==> config.mk <==
export PLATFORM = asap7
export DESIGN_NAME = mem_arbiter_2to1
export DESIGN_NICKNAME = d
export VERILOG_FILES = /design/src/rtl/soc_mem_pkg.sv /design/src/rtl/mem_arbiter_2to1_id_fifo.sv /design/src/rtl/mem_arbiter_2to1.sv
export SDC_FILE = /design/constraint.sdc
export NUM_CORES = 1
export LEC_CHECK = 0
export BUFFER_PORTS_ARGS = -buffer_cell BUFx2_ASAP7_75t_R
export CAP_MARGIN = 20
export CORE_ASPECT_RATIO = 0.9
export CORE_MARGIN = 0.5
export CORE_UTILIZATION = 29
export CORNER = BC
export CTS_BUF_LIST = BUFx2_ASAP7_75t_R BUFx4_ASAP7_75t_R BUFx8_ASAP7_75t_R
export DETAILED_ROUTE_END_ITERATION = 8
export GPL_TIMING_DRIVEN = 1
export PLACE_DENSITY = 0.8
export SLEW_MARGIN = 15
export SYNTH_ARGS = -nofsm -noshare
export SYNTH_HDL_FRONTEND = slang
export SYNTH_SLANG_ARGS = --single-unit
==> constraint.sdc <==
# times in ps, capacitances in fF
create_clock -name clk -period 160 [get_ports clk]
set_input_delay 32 -clock clk [delete_from_list [all_inputs] [get_ports clk]]
set_output_delay 32 -clock clk [all_outputs]
set_load 1 [all_outputs]
==> src/rtl/soc_mem_pkg.sv <==
// Shared master-ID type and constants for the memory arbiter slice.
// Latency: n/a (types and helpers only).
// Backpressure: n/a.
package soc_mem_pkg;

  // One bit identifies which master issued a request.
  typedef logic mst_id_t;

  localparam mst_id_t MST_INSTR = 1'b0;
  localparam mst_id_t MST_DATA  = 1'b1;

  // The master that gets priority after `id` has been served.
  function automatic mst_id_t other_mst(input mst_id_t id);
    return ~id;
  endfunction

endpackage

==> src/rtl/mem_arbiter_2to1_id_fifo.sv <==
// In-order FIFO of issuer IDs, one entry per accepted-but-unanswered request.
// Latency: head is combinational from storage; push is visible on the next cycle.
// Backpressure: push is ignored when full unless a pop happens in the same cycle.
module id_fifo #(
  parameter int DEPTH = 2,
  parameter int WIDTH = 1
) (
  input  logic             clk,
  input  logic             rst_n,
  input  logic             push,
  input  logic [WIDTH-1:0] push_dat,
  input  logic             pop,
  output logic [WIDTH-1:0] head,
  output logic             full,
  output logic             empty
);

  localparam int PTR_W = (DEPTH > 1) ? $clog2(DEPTH) : 1;
  localparam int CNT_W = $clog2(DEPTH + 1);

  logic [WIDTH-1:0] mem [DEPTH];
  logic [PTR_W-1:0] wr_ptr;
  logic [PTR_W-1:0] rd_ptr;
  logic [CNT_W-1:0] count;
  logic             do_push;
  logic             do_pop;

  // Pointers wrap modulo DEPTH, which need not fill the pointer's binary range.
  function automatic logic [PTR_W-1:0] next_ptr(input logic [PTR_W-1:0] p);
    return (p == PTR_W'(DEPTH - 1)) ? '0 : p + PTR_W'(1);
  endfunction

  assign empty   = (count == '0);
  assign full    = (count == CNT_W'(DEPTH));
  assign do_pop  = pop & ~empty;
  // A pop in the same cycle frees the slot, so push-while-full is legal then.
  assign do_push = push & (~full | do_pop);
  assign head    = mem[rd_ptr];

  // Storage write; contents are don't-care until pushed, so no reset.
  always_ff @(posedge clk) begin
    if (do_push) begin
      mem[wr_ptr] <= push_dat;
    end
  end

  // Pointer and occupancy tracking; simultaneous push and pop leave count alone.
  always_ff @(posedge clk or negedge rst_n) begin
    if (!rst_n) begin
      wr_ptr <= '0;
      rd_ptr <= '0;
      count  <= '0;
    end else begin
      if (do_push) begin
        wr_ptr <= next_ptr(wr_ptr);
      end
      if (do_pop) begin
        rd_ptr <= next_ptr(rd_ptr);
      end
      unique case ({do_push, do_pop})
        2'b10:   count <= count + CNT_W'(1);
        2'b01:   count <= count - CNT_W'(1);
        default: count <= count;
      endcase
    end
  end

endmodule

==> src/rtl/mem_arbiter_2to1.sv <==
// Round-robin 2:1 arbiter (instr/data) in front of the single-port RAM; routes responses by issuer.
// Latency: request fields and gnt are combinational (0 cycles); rvalid tracks the RAM's latency.
// Backpressure: s_req_o drops while MAX_OUTSTANDING responses are pending, unless one returns this cycle.
module mem_arbiter_2to1 #(
  parameter int ADDR_WIDTH      = 8,
  parameter int DATA_WIDTH      = 32,
  parameter int MAX_OUTSTANDING = 2
) (
  input  logic                    clk,
  input  logic                    rst_n,

  input  logic                    m0_req_i,
  input  logic [ADDR_WIDTH-1:0]   m0_addr_i,
  input  logic                    m0_we_i,
  input  logic [DATA_WIDTH-1:0]   m0_wdata_i,
  input  logic [DATA_WIDTH/8-1:0] m0_be_i,
  output logic                    m0_gnt_o,
  output logic                    m0_rvalid_o,
  output logic [DATA_WIDTH-1:0]   m0_rdata_o,

  input  logic                    m1_req_i,
  input  logic [ADDR_WIDTH-1:0]   m1_addr_i,
  input  logic                    m1_we_i,
  input  logic [DATA_WIDTH-1:0]   m1_wdata_i,
  input  logic [DATA_WIDTH/8-1:0] m1_be_i,
  output logic                    m1_gnt_o,
  output logic                    m1_rvalid_o,
  output logic [DATA_WIDTH-1:0]   m1_rdata_o,

  output logic                    s_req_o,
  output logic [ADDR_WIDTH-1:0]   s_addr_o,
  output logic                    s_we_o,
  output logic [DATA_WIDTH-1:0]   s_wdata_o,
  output logic [DATA_WIDTH/8-1:0] s_be_o,
  input  logic                    s_gnt_i,
  input  logic                    s_rvalid_i,
  input  logic [DATA_WIDTH-1:0]   s_rdata_i
);

  import soc_mem_pkg::*;

  mst_id_t prio;        // master that wins a tie
  mst_id_t sel;         // master whose request is presented to the RAM
  mst_id_t head_id;     // issuer of the oldest outstanding request
  logic    any_req;
  logic    can_push;
  logic    accept;
  logic    pop;
  logic    fifo_full;
  logic    fifo_empty;

  // Winner selection: a lone requester wins, a tie goes to prio, idle presents master 0.
  always_comb begin
    sel = MST_INSTR;
    if (m0_req_i && m1_req_i) begin
      sel = prio;
    end else if (m1_req_i) begin
      sel = MST_DATA;
    end
  end

  // A returning response frees its ID slot in the same cycle, so full + rvalid can still issue.
  assign any_req  = m0_req_i | m1_req_i;
  assign can_push = ~fifo_full | s_rvalid_i;
  assign s_req_o  = rst_n & any_req & can_push;
  assign accept   = s_req_o & s_gnt_i;

  // gnt mirrors the RAM's same-cycle gnt, steered to the selected master only.
  assign m0_gnt_o = accept & (sel == MST_INSTR);
  assign m1_gnt_o = accept & (sel == MST_DATA);

  // Request field mux; purely combinational so the RAM sees no added latency.
  always_comb begin
    s_addr_o  = m0_addr_i;
    s_we_o    = m0_we_i;
    s_wdata_o = m0_wdata_i;
    s_be_o    = m0_be_i;
    if (sel == MST_DATA) begin
      s_addr_o  = m1_addr_i;
      s_we_o    = m1_we_i;
      s_wdata_o = m1_wdata_i;
      s_be_o    = m1_be_i;
    end
  end

  // Responses go to the issuer at the FIFO head; a response with nothing outstanding is dropped.
  assign pop         = rst_n & s_rvalid_i & ~fifo_empty;
  assign m0_rvalid_o = pop & (head_id == MST_INSTR);
  assign m1_rvalid_o = pop & (head_id == MST_DATA);
  assign m0_rdata_o  = s_rdata_i;
  assign m1_rdata_o  = s_rdata_i;

  // Round-robin pointer moves only when a request is actually accepted.
  always_ff @(posedge clk or negedge rst_n) begin
    if (!rst_n) begin
      prio <= MST_INSTR;
    end else if (accept) begin
      prio <= other_mst(sel);
    end
  end

  id_fifo #(
    .DEPTH (MAX_OUTSTANDING),
    .WIDTH (1)
  ) u_id_fifo (
    .clk      (clk),
    .rst_n    (rst_n),
    .push     (accept),
    .push_dat (sel),
    .pop      (pop),
    .head     (head_id),
    .full     (fifo_full),
    .empty    (fifo_empty)
  );

`ifndef SYNTHESIS
  // Protocol check: the RAM must never answer when no request is outstanding.
  always_ff @(posedge clk) begin
    if (rst_n && s_rvalid_i) begin
      assert (!fifo_empty)
        else $warning("mem_arbiter_2to1: rvalid with no outstanding request, response dropped");
    end
  end
`endif

endmodule

==> results.md <==
- Result of the run: finished, violations left
- Violated checks: setup timing
- Number of diodes added for antenna fixing: 0
- Post-DR wirelength/cell: 1.503 µm
- Path type of the worst setup path: flop to output pin
- Fin. Hold Viols: 0
- Register area: 2.479 µm²
- Total clock sinks: 7
- Final clock period utilization by the worst path: 123.7%
- Maximum vdd drop: 4.662 mV
- Cells after DPL: ~350
- First-pass GRT wire length: 871 µm
- CTS tree: done
- Fraction of registers with async set/reset: 71.43%
- Max-cap violations: 0
- Pre-CTS setup slack: -8.568 ps
- Die Outline Area: 85.93 µm²
- Max stage delay on crit path: 47 ps
- Pleak: between 15 and 20 nW
- Setup violations, final: 49
- Dominant delay contributor by cell family on the critical path: flip-flops
- Clock-pin transition on the worst setup and hold timing paths: 11 ps
- DPL Wire Length: 467.8 µm
- Final Instance Area: 28.55 µm²
- Source of the critical timing path: prio$_DFFE_PN0P_
- Worst slew margin relative to its limit: 89.20%
- CTS max path bufs: 2
- Crit path arrival time: 166 ps
- Count of mapped cells out of synthesis: roughly 210
- Post-detailed-routing wire length: 541 µm
- Total CTS buffers: 3
- Leading post-synthesis cells by instance count: 68 x BUFx2_ASAP7_75t_R, 49 x AND2x2_ASAP7_75t_R, 46 x AO21x1_ASAP7_75t_R
- Clock Latency Late Sink: about 28 ps
- Number of top-level pins: about 240
- RSZ-0062 raised after global routing: yes
- Total M3 wirelength after detailed routing: 203 µm
- Hold-fix buffers at CTS: 0
- Total Power Consumption: 0.0005894 W
- DRT Pass-1 Iters: 2
- DRC marker count from the first detailed-route iteration: 32
- # H-tree levels: 1
- Number of antenna-violating nets in the routed design: 0
- Worst-path maximum fanout: 28
- Area of combinational cells with multiple inputs: between 10 and 15 µm²
- Seq cells post-synth: 7
- Placer congestion estimate: ~0.53
- Ys Warns: 1
- Cell with the most instances after synthesis: BUFx2_ASAP7_75t_R
- Worst path required time: 128 ps
- Combined global-route utilization of all metal layers: 7.656%
- Netlist area before placement: 19.83 µm²
- Post-synthesis cell type with the largest combined area: BUFx2_ASAP7_75t_R
- Buffers & Inverters on Critical Path: 2
- Average footprint of a synthesized cell: 0.09398 µm²
- Number of global-route vias before repair: between 2k and 2.5k
- Worst-path cell with the longest stage delay: DFFASRHQNx1_ASAP7_75t_R
- Total stage count of the critical path: 5
- Total of fill cells in the finished design: roughly 350
- Cell-by-cell trace of the critical path: AOI21x1 -> BUFx6f -> AND2x2 -> AO21x1 -> BUFx2
- Leading post-synthesis cells by cell area: BUFx2_ASAP7_75t_R 25%, AND2x2_ASAP7_75t_R 22%, AO21x1_ASAP7_75t_R 20%
- Predominant post-synthesis flop cell: DFFASRHQNx1_ASAP7_75t_R
- PwrDens: 20,650 nW/µm²
- Height of the chip: 8.844 µm
- Congestion Overflow GR: 0
- Remaining routing DRC violations: 0
- Buffer cell driving the clock tree root: BUFx2_ASAP7_75t_R
- Starting density of the core: 30.36%
- Overall die width: 9.716 µm
- Area share of the largest cell type after synthesis: between 20% and 30%
- Post-route minimum period: 198.0 ps
- Measured slew at the worst slew-check pin: about 35 ps
- Row cnt: 28
- Capture point of the worst reg-to-reg path: prio$_DFFE_PN0P_
- Final worst slack: -37.99 ps
- Sequential element share of the synthesized area: 12.50%
- Max Freq: ~5000 MHz
- Worst Clk Skew: 1.496 ps
- Maximum number of pins on one net before global-route repair: 29
- Final slew viol count: 0
- Cell area after placement: 27.89 µm²
- Count of unique library cells instantiated by Yosys: 22
- Count of buffers inserted at the top-level ports: ~150
- Area of the placeable core: 65.32 µm²
- Hold_ws: 8.906 ps
- Worst min path class: input port to async pin
- RR Startpoint: u_id_fifo.count[1]$_DFFE_PN0P_
- Worst Setup End Kind: output pin
- Routed wl M4: a little over 80 µm
- Number of cells on the worst reg-to-reg path: 5
- Critical Path Source Type: flop
- Share of layout cells above drive strength 1: ~76%
- Endpoint of the most critical setup path: s_wdata_o[9]
- Final Non-Filler Cells: between 300 and 400
- Vias after detailed routing: 2,049
- Worst reg2reg setup slack: 22 ps
- Avg Vias per Cell: 5.692
- Routed length on M2: roughly 180 µm
- Synth-to-layout area growth: 43.97%
- NumNets Final: ~430
[logic make-up after synthesis]
logic type / Yosys count / synth area share (%)
buffers and inverters: 83 / 30.88
AO/OA/AOI/OAI: 59 / 27.57
AND/OR/NAND/NOR: 57 / 25.51
flip-flops: 7 / 12.50
XOR/XNOR: 4 / 3.309
other: 1 / 0.2206
[layout make-up]
type | count | area share (%)
clock buffer | 4 | 1.021
tie | 5 | 0.7661
sequential | 7 | 8.682
timing repair buffer | 160 | 43.05
inverter | 8 | 1.328
multi-input combinational | 120 | 39.43
tap | 56 | 5.720
[per-stage QoR]
step                util, %  TNS [ps]
floorplan                 -         0
global placement      42.70    -256.4
detailed placement    42.70    -309.4
CTS                   43.68     -1548
global route          43.71     -1892
finish                43.71     -1615
[per-layer routing]
layer  part of all wire, %  track usage [%]
M7                       0                0
M6                     2.6            2.136
M5                      11            3.867
M4                      15            3.214
M3                      38            13.16
M2                      33            16.21
[worst min-delay path by stage]
stage / start / to / cells past startpoint
5_1_grt: rst_n / prio$_DFFE_PN0P_ / 2
2_1_floorplan: rst_n / prio$_DFFE_PN0P_ / 0
3_5_place_dp: rst_n / u_id_fifo.wr_ptr$_DFFE_PN0P_ / 2
3_3_place_gp: rst_n / prio$_DFFE_PN0P_ / 2
4_1_cts: rst_n / prio$_DFFE_PN0P_ / 2
6_report: rst_n / u_id_fifo.wr_ptr$_DFFE_PN0P_ / 2
[worst reg2reg max path: stages (launching register included)]
cell	delay, ps
DFFASRHQNx1_ASAP7_75t_R	43
OR2x2_ASAP7_75t_R	20
OA21x2_ASAP7_75t_R	23
AND2x4_ASAP7_75t_R	18
BUFx3_ASAP7_75t_R	13
AOI21x1_ASAP7_75t_R	8
[layout by cell type, fill, tap and decap left out]
master / n
BUFx2_ASAP7_75t_R: 145
INVx1_ASAP7_75t_R: 6
XNOR2x1_ASAP7_75t_R: 1
OR4x1_ASAP7_75t_R: 1
XNOR2x2_ASAP7_75t_R: 3
OAI21x1_ASAP7_75t_R: 1
OA211x2_ASAP7_75t_R: 2
OR2x2_ASAP7_75t_R: 3
AO21x1_ASAP7_75t_R: 45
AND2x4_ASAP7_75t_R: 2
BUFx6f_ASAP7_75t_R: 6
DFFASRHQNx1_ASAP7_75t_R: 5
INVx2_ASAP7_75t_R: 2
AND2x2_ASAP7_75t_R: 48
BUFx3_ASAP7_75t_R: 13
AND3x1_ASAP7_75t_R: 2
OA21x2_ASAP7_75t_R: 4
TIEHIx1_ASAP7_75t_R: 5
NAND2x1_ASAP7_75t_R: 1
DFFHQNx1_ASAP7_75t_R: 2
AOI21x1_ASAP7_75t_R: 5
AO21x2_ASAP7_75t_R: 2
[power breakdown]
group	total, W	switching, W	internal, W
Sequential	0.000133	0.0000238	0.000109
Clock	0.0000578	0.0000249	0.0000329
Combinational	0.000398	0.000148	0.000251
[sequential cells by signal (all words and copies together) (netlist names)]
| signal | count |
|---|---|
| u_id_fifo.count | 2 |
| u_id_fifo.mem | 2 |
| prio | 1 |
| u_id_fifo.rd_ptr | 1 |
| u_id_fifo.wr_ptr | 1 |
[repair_timing]
item	CTS	global route
gates resized for setup	6	1
endpoints found under the setup margin	49	49
setup buffers	2	0
gates cloned	0	0
pin swaps	2	0
No activity file was read; power rests on OpenSTA's default activity.
